--- src/rtl/trigger_pkg.sv ---
// trigger_pkg: shared encodings for the oscilloscope trigger unit.
//   state_e : FSM state encodings, also driven out on the status port
//   mode_e  : acquisition modes (auto / normal / single)
//   edge_e  : trigger edge selection
package trigger_pkg;

  typedef enum logic [2:0] {
    S_IDLE      = 3'd0,
    S_PRE       = 3'd1,
    S_WAIT_TRIG = 3'd2,
    S_POST      = 3'd3,
    S_HOLD      = 3'd4
  } state_e;

  typedef enum logic [1:0] {
    MODE_AUTO   = 2'd0,
    MODE_NORMAL = 2'd1,
    MODE_SINGLE = 2'd2
  } mode_e;

  typedef enum logic {
    EDGE_RISE = 1'b0,
    EDGE_FALL = 1'b1
  } edge_e;

  // Encoding 3 has no mode of its own and behaves as normal.
  function automatic mode_e decode_mode(input logic [1:0] m);
    case (m)
      2'd0:    return MODE_AUTO;
      2'd2:    return MODE_SINGLE;
      default: return MODE_NORMAL;
    endcase
  endfunction

endpackage

--- src/rtl/trigger_compare.sv ---
// trigger_compare: hysteresis thresholds and per-sample arm/level decision.
//   i_data     : current ADC sample
//   i_level    : trigger threshold
//   i_hyst     : hysteresis band (8 bits)
//   i_edge_sel : 0 = rising, 1 = falling
//   o_arm      : sample lies beyond the hysteresis band (re-arms the trigger)
//   o_meet     : sample has reached the trigger level for the selected edge
module trigger_compare
  import trigger_pkg::*;
#(
  parameter int unsigned DW = 12
) (
  input  logic [DW-1:0] i_data,
  input  logic [DW-1:0] i_level,
  input  logic [7:0]    i_hyst,
  input  logic          i_edge_sel,
  output logic          o_arm,
  output logic          o_meet
);

  logic [DW:0]   w_hyst_ext;
  logic [DW:0]   w_hi_sum;
  logic [DW:0]   w_lo_diff;
  logic [DW-1:0] w_hi_th;
  logic [DW-1:0] w_lo_th;

  // One extra bit catches overflow of level+hyst and borrow of level-hyst,
  // so both thresholds clamp instead of wrapping.
  assign w_hyst_ext = {{(DW-7){1'b0}}, i_hyst};
  assign w_hi_sum   = {1'b0, i_level} + w_hyst_ext;
  assign w_lo_diff  = {1'b0, i_level} - w_hyst_ext;
  assign w_hi_th    = w_hi_sum[DW]  ? '1 : w_hi_sum[DW-1:0];
  assign w_lo_th    = w_lo_diff[DW] ? '0 : w_lo_diff[DW-1:0];

  always_comb begin
    o_arm  = 1'b0;
    o_meet = 1'b0;
    if (edge_e'(i_edge_sel) == EDGE_FALL) begin
      o_arm  = (i_data > w_hi_th);
      o_meet = (i_data <= i_level);
    end else begin
      o_arm  = (i_data < w_lo_th);
      o_meet = (i_data >= i_level);
    end
  end

endmodule

--- src/rtl/trigger_unit.sv ---
// trigger_unit: edge trigger controller for a pre/post-trigger capture buffer.
//   clock, reset        : system clock, asynchronous active-high reset
//   sampleEn            : valid-sample strobe; all counters step only on it
//   data, level, hyst   : sample, threshold, hysteresis band
//   edgeSel, mode       : edge select; auto/normal/single (3 = normal)
//   run, arm            : level enable; re-arm request in single mode
//   hold                : freeze request to the capture buffer (high only in HOLD)
//   trigPulse, autoFlag : one-cycle trigger pulse; last trigger was a timeout
//   state               : current FSM state
module trigger_unit
  import trigger_pkg::*;
#(
  parameter int unsigned DW           = 12,
  parameter int unsigned PRE_SAMPLES  = 320,
  parameter int unsigned POST_SAMPLES = 320,
  parameter int unsigned HOLDOFF      = 64,
  parameter int unsigned AUTO_TIMEOUT = 4096
) (
  input  logic          clock,
  input  logic          reset,
  input  logic          sampleEn,
  input  logic [DW-1:0] data,
  input  logic [DW-1:0] level,
  input  logic [7:0]    hyst,
  input  logic          edgeSel,
  input  logic [1:0]    mode,
  input  logic          run,
  input  logic          arm,
  output logic          hold,
  output logic          trigPulse,
  output logic          autoFlag,
  output logic [2:0]    state
);

  state_e      r_state;
  mode_e       r_mode;
  logic [31:0] r_cnt;
  logic        r_armed;
  logic        r_hold;
  logic        r_trig;
  logic        r_auto;

  logic        w_arm;
  logic        w_meet;
  logic        w_fire;

  trigger_compare #(.DW(DW)) u_cmp (
    .i_data     (data),
    .i_level    (level),
    .i_hyst     (hyst),
    .i_edge_sel (edgeSel),
    .o_arm      (w_arm),
    .o_meet     (w_meet)
  );

  // Only an arm recorded on an earlier sample qualifies, so a single sample
  // can never both arm and fire.
  assign w_fire = r_armed && w_meet;

  always_ff @(posedge clock or posedge reset) begin
    if (reset) begin
      r_state <= S_IDLE;
      r_mode  <= MODE_AUTO;
      r_cnt   <= '0;
      r_armed <= 1'b0;
      r_hold  <= 1'b0;
      r_trig  <= 1'b0;
      r_auto  <= 1'b0;
    end else begin
      r_trig <= 1'b0;
      if (!run) begin
        r_state <= S_IDLE;
        r_cnt   <= '0;
        r_armed <= 1'b0;
        r_hold  <= 1'b0;
      end else begin
        case (r_state)
          S_IDLE: begin
            r_state <= S_PRE;
            r_cnt   <= '0;
            r_armed <= 1'b0;
            r_mode  <= decode_mode(mode);
          end
          S_PRE: begin
            if (sampleEn) begin
              if (r_cnt == PRE_SAMPLES - 1) begin
                r_state <= S_WAIT_TRIG;
                r_cnt   <= '0;
              end else begin
                r_cnt <= r_cnt + 32'd1;
              end
            end
          end
          S_WAIT_TRIG: begin
            if (sampleEn) begin
              if (w_fire) begin
                r_state <= S_POST;
                r_cnt   <= '0;
                r_armed <= 1'b0;
                r_trig  <= 1'b1;
                r_auto  <= 1'b0;
              end else if (r_mode == MODE_AUTO && r_cnt == AUTO_TIMEOUT - 1) begin
                r_state <= S_POST;
                r_cnt   <= '0;
                r_armed <= 1'b0;
                r_trig  <= 1'b1;
                r_auto  <= 1'b1;
              end else begin
                r_cnt <= r_cnt + 32'd1;
                if (w_arm) r_armed <= 1'b1;
              end
            end
          end
          S_POST: begin
            if (sampleEn) begin
              if (r_cnt == POST_SAMPLES - 1) begin
                r_state <= S_HOLD;
                r_cnt   <= '0;
                r_hold  <= 1'b1;
              end else begin
                r_cnt <= r_cnt + 32'd1;
              end
            end
          end
          S_HOLD: begin
            // Single mode waits for arm regardless of sampleEn; the other
            // modes count out the holdoff period.
            if (r_mode == MODE_SINGLE) begin
              if (arm) begin
                r_state <= S_PRE;
                r_cnt   <= '0;
                r_armed <= 1'b0;
                r_hold  <= 1'b0;
                r_mode  <= decode_mode(mode);
              end
            end else if (sampleEn) begin
              if (r_cnt == HOLDOFF - 1) begin
                r_state <= S_PRE;
                r_cnt   <= '0;
                r_armed <= 1'b0;
                r_hold  <= 1'b0;
                r_mode  <= decode_mode(mode);
              end else begin
                r_cnt <= r_cnt + 32'd1;
              end
            end
          end
          default: begin
            r_state <= S_IDLE;
            r_cnt   <= '0;
            r_armed <= 1'b0;
            r_hold  <= 1'b0;
          end
        endcase
      end
    end
  end

  assign hold      = r_hold;
  assign trigPulse = r_trig;
  assign autoFlag  = r_auto;
  assign state     = r_state;

endmodule
--- config.mk ---
export PLATFORM = ihp-sg13g2
export DESIGN_NAME = trigger_unit
export DESIGN_NICKNAME = d
export VERILOG_FILES = /design/src/rtl/trigger_pkg.sv /design/src/rtl/trigger_compare.sv /design/src/rtl/trigger_unit.sv
export SDC_FILE = /design/constraint.sdc
export NUM_CORES = 1
export LEC_CHECK = 0
export BUFFER_PORTS_ARGS = -buffer_cell sg13g2_buf_2
export CORE_ASPECT_RATIO = 0.6
export CORE_UTILIZATION = 50
export CTS_BUF_LIST = sg13g2_buf_16
export DETAILED_ROUTE_END_ITERATION = 8
export PLACE_DENSITY_LB_ADDON = 0.25
export SKIP_LAST_GASP = 1
export SYNTH_ARGS = -nofsm -noshare
export SYNTH_HDL_FRONTEND = slang
export SYNTH_SLANG_ARGS = --single-unit
--- constraint.sdc ---
create_clock -name clock -period 3.5 [get_ports clock]
set_input_delay 1.05 -clock clock [delete_from_list [all_inputs] [get_ports clock]]
set_output_delay 1.05 -clock clock [all_outputs]
set_load 0.02 [all_outputs]
==> metrics.cfg <==
[cells_and_area]
layout_common_cells=71 x o21ai_1, 66 x nor2_1, 64 x nand2_1
nets=768
seq_area_sq_um=2010
drive_gt1_share_pct=8.46
area_growth_syn_to_layout_pct=5.97
num_antenna_cells=0
nFillCells=981
mostFrequentLayoutCell=o21ai_1
final_util_pct=54.1
multiInputGateArea_sq_um=5450

[worst_hold_path]
worstHoldPathCells=2
worstHoldStart=hold$_DFFE_PP0P_
min_path_type=reg -> reg
worstHoldEndpoint=hold$_DFFE_PP0P_

[power]
peakVddDrop_uv=13500
power.leakage_nw=505
power_density_nw_per_um2=199

[placement]
place.gp.congestion=0.496
hpwlAfterDp_mm=15.1
port_buffers=45
pre_cts_ws_ns=0.246

[worst_setup_path]
cp_max_fo=8
cp.arrival_ns=3.17
crit_slowest_cell=a221oi_1
cp_cell_sequence=buf_2 > inv_1 > a221oi_1 > o21ai_1 > a221oi_1 > o21ai_1 > buf_1 > o21ai_1 > nand3_1 > a221oi_1 > a21o_1 > o21ai_1 > a21o_1
cp.required_ns=3.54
r2r_end=r_cnt[31]$_DFFE_PP0P_
path_class=in -> reg
critPathMostFrequentCell=o21ai_1
cpPeakStageDelay_ns=0.33
end_kind=register
ff2ff_setup_slack_ns=1.35
reg2reg_from=r_cnt[0]$_DFFE_PP0P_
r2r_cells=11
cp-start-kind=input port

[global_route]
grt_antenna_before_repair=0
grtUsageTotal_pct=9.25
grt_max_degree=9
grt_pass1_vias=5012
grt-ovfl-total=0
grt_pass1_wl_mm=29.9

[clocking]
cts_hold_buf=0
cts_buffer_depth=2
clk_pin_slew_ns=0.02
cts_tree=built
cts_inserted_buffers=9
cts_resized=0
clk_latency_ns=0.16
cts_sinks=41
root_buffer=buf_16
h-tree-depth=3
cts_setup_buffers=0

[synth]
yosysSeqAreaShare_pct=24.1
yosysWarnings=1
synth_fp_nets=727
yosysTopAreaCell=dfrbpq_1
synth_seq_cells=41
syn_avg_cell_area_sq_um=12.1
synth_area_leaders=dfrbpq_1 24%, o21ai_1 7.7%, nor2_1 5.8%, nand2_1 5.6%, a21oi_1 3.8%
synth_top_area_share_pct=24.1
syn_area_sq_um=8330
syn_inst=687
synthFlopType=dfrbpq_1
ys_types=36

[routing]
wl_metal3_mm=9.99
wl_metal2_mm=8.03
wl_per_cell_microns=25.2
ant_nets=0
drcViolationCount=0
via_per_inst=6.58
drtIter0Drc=306
drt_first_pass_iters=4
wl_metal4_microns=439
via_count=4825
wl_mm=18.5

[floorplanning]
die_h_microns=135
taps=0
core_area_sq_um=16300
rows=26
start_util_pct=51.0
pin_count=46
fp.dieArea_sq_um=27200
die_w_microns=202

[timing]
timing.final.ws_setup_ns=0.376
fmax_ghz=0.320
slew_viol_final=0
final-setup-viol-count=0
post-route-period-util_pct=89.3
timing.slew.headroom_pct=85.1
post-route-min-period_ns=3.12
clock_skew_ns=0.00270
rsz0062_at_grt=false
hold_violations=0
fin_tns_setup_ns=0
drv_fanout=0
worst_pin_slew_ns=0.373

[run_status]
run_status=finished clean

[flow_run]
max_cap_violations=0

## worst max-delay path, delay by kind of cell
kind                   cells  cell delay, ns
AO/OA/AOI/OAI              9            1.61
buffers and inverters      3            0.40
AND/OR/NAND/NOR            1            0.10
## how the worst max path moves through the flow
stage,slack (ns),start,endpoint
4_1_cts,0.42,level[1],r_armed$_DFFE_PP0P_
6_report,0.38,level[1],r_armed$_DFFE_PP0P_
3_5_place_dp,0.25,level[1],r_armed$_DFFE_PP0P_
3_3_place_gp,0.35,level[1],r_armed$_DFFE_PP0P_
2_1_floorplan,0.78,hyst[1],r_armed$_DFFE_PP0P_
5_1_grt,0.22,level[1],r_armed$_DFFE_PP0P_
## layer usage
layer | track usage (%) | vias to the layer above | share of wire [%]
Metal4 | 0.206 | 0 | 2.4
Metal3 | 17.6 | 114 | 54
Metal1 | - | 2506 | -
Metal5 | 0 | - | 0
Metal2 | 19.3 | 2205 | 43
## metrics by stage
step           std cells  cell area (sq um)  hold WS [ns]  total power [W]
2_1_floorplan        687               8330         0.270          0.00111
3_3_place_gp         717               8380         0.284          0.00120
3_5_place_dp         717               8380         0.291          0.00121
4_1_cts              733               8830         0.299          0.00176
5_1_grt              733               8830         0.319          0.00185
6_report             733               8830         0.292          0.00176
## layout make-up
| class | count | share of cell area, % |
|---|---|---|
| flip-flops and latches | 41 | 22.8 |
| clock buffers | 9 | 4.62 |
| multi-input cells | 551 | 61.8 |
| clock inverters | 7 | 0.432 |
| inverters | 39 | 2.40 |
| repair buffers | 86 | 8.02 |
## cell families after synthesis
kind of cell    synth area share (%)
mux                             2.40
xor+xnor                        5.58
flops                           24.1
compound gates                  19.7
buf+inv                         10.4
simple gates                    37.8
## Yosys cell counts, types with 2 or more instances
| cell | n |
|---|---|
| mux2_1 | 11 |
| nor4_2 | 2 |
| a221oi_1 | 21 |
| nor2_1 | 66 |
| nor2b_1 | 28 |
| dfrbpq_1 | 41 |
| nand3b_1 | 5 |
| or4_1 | 5 |
| o21ai_1 | 71 |
| a21oi_1 | 35 |
| or3_1 | 2 |
| nor3_1 | 26 |
| and3_1 | 7 |
| inv_1 | 39 |
| nand2b_1 | 29 |
| nand4_1 | 14 |
| a22oi_1 | 16 |
| xor2_1 | 16 |
| or2_1 | 10 |
| and2_1 | 24 |
| and4_1 | 5 |
| nand2_1 | 64 |
| buf_8 | 4 |
| buf_2 | 17 |
| buf_1 | 18 |
| buf_4 | 16 |
| nand3_1 | 35 |
| a21o_1 | 16 |
| xnor2_1 | 16 |
| nor4_1 | 22 |
## where the power goes
part	total, W	internal [W]	switching (W)
Clock	0.000539	0.000379	0.000159
Combinational	0.000509	0.000187	0.000322
Sequential	0.000713	0.000687	0.0000260
Total	0.00176	0.00125	0.000507
## registers in the layout, summed over array words and instances, names as in the netlist
signal and cells:
trigPulse 1, state 3, autoFlag 1, r_cnt 32, r_mode 2, r_armed 1, hold 1
(Power assumes the default switching activity.)
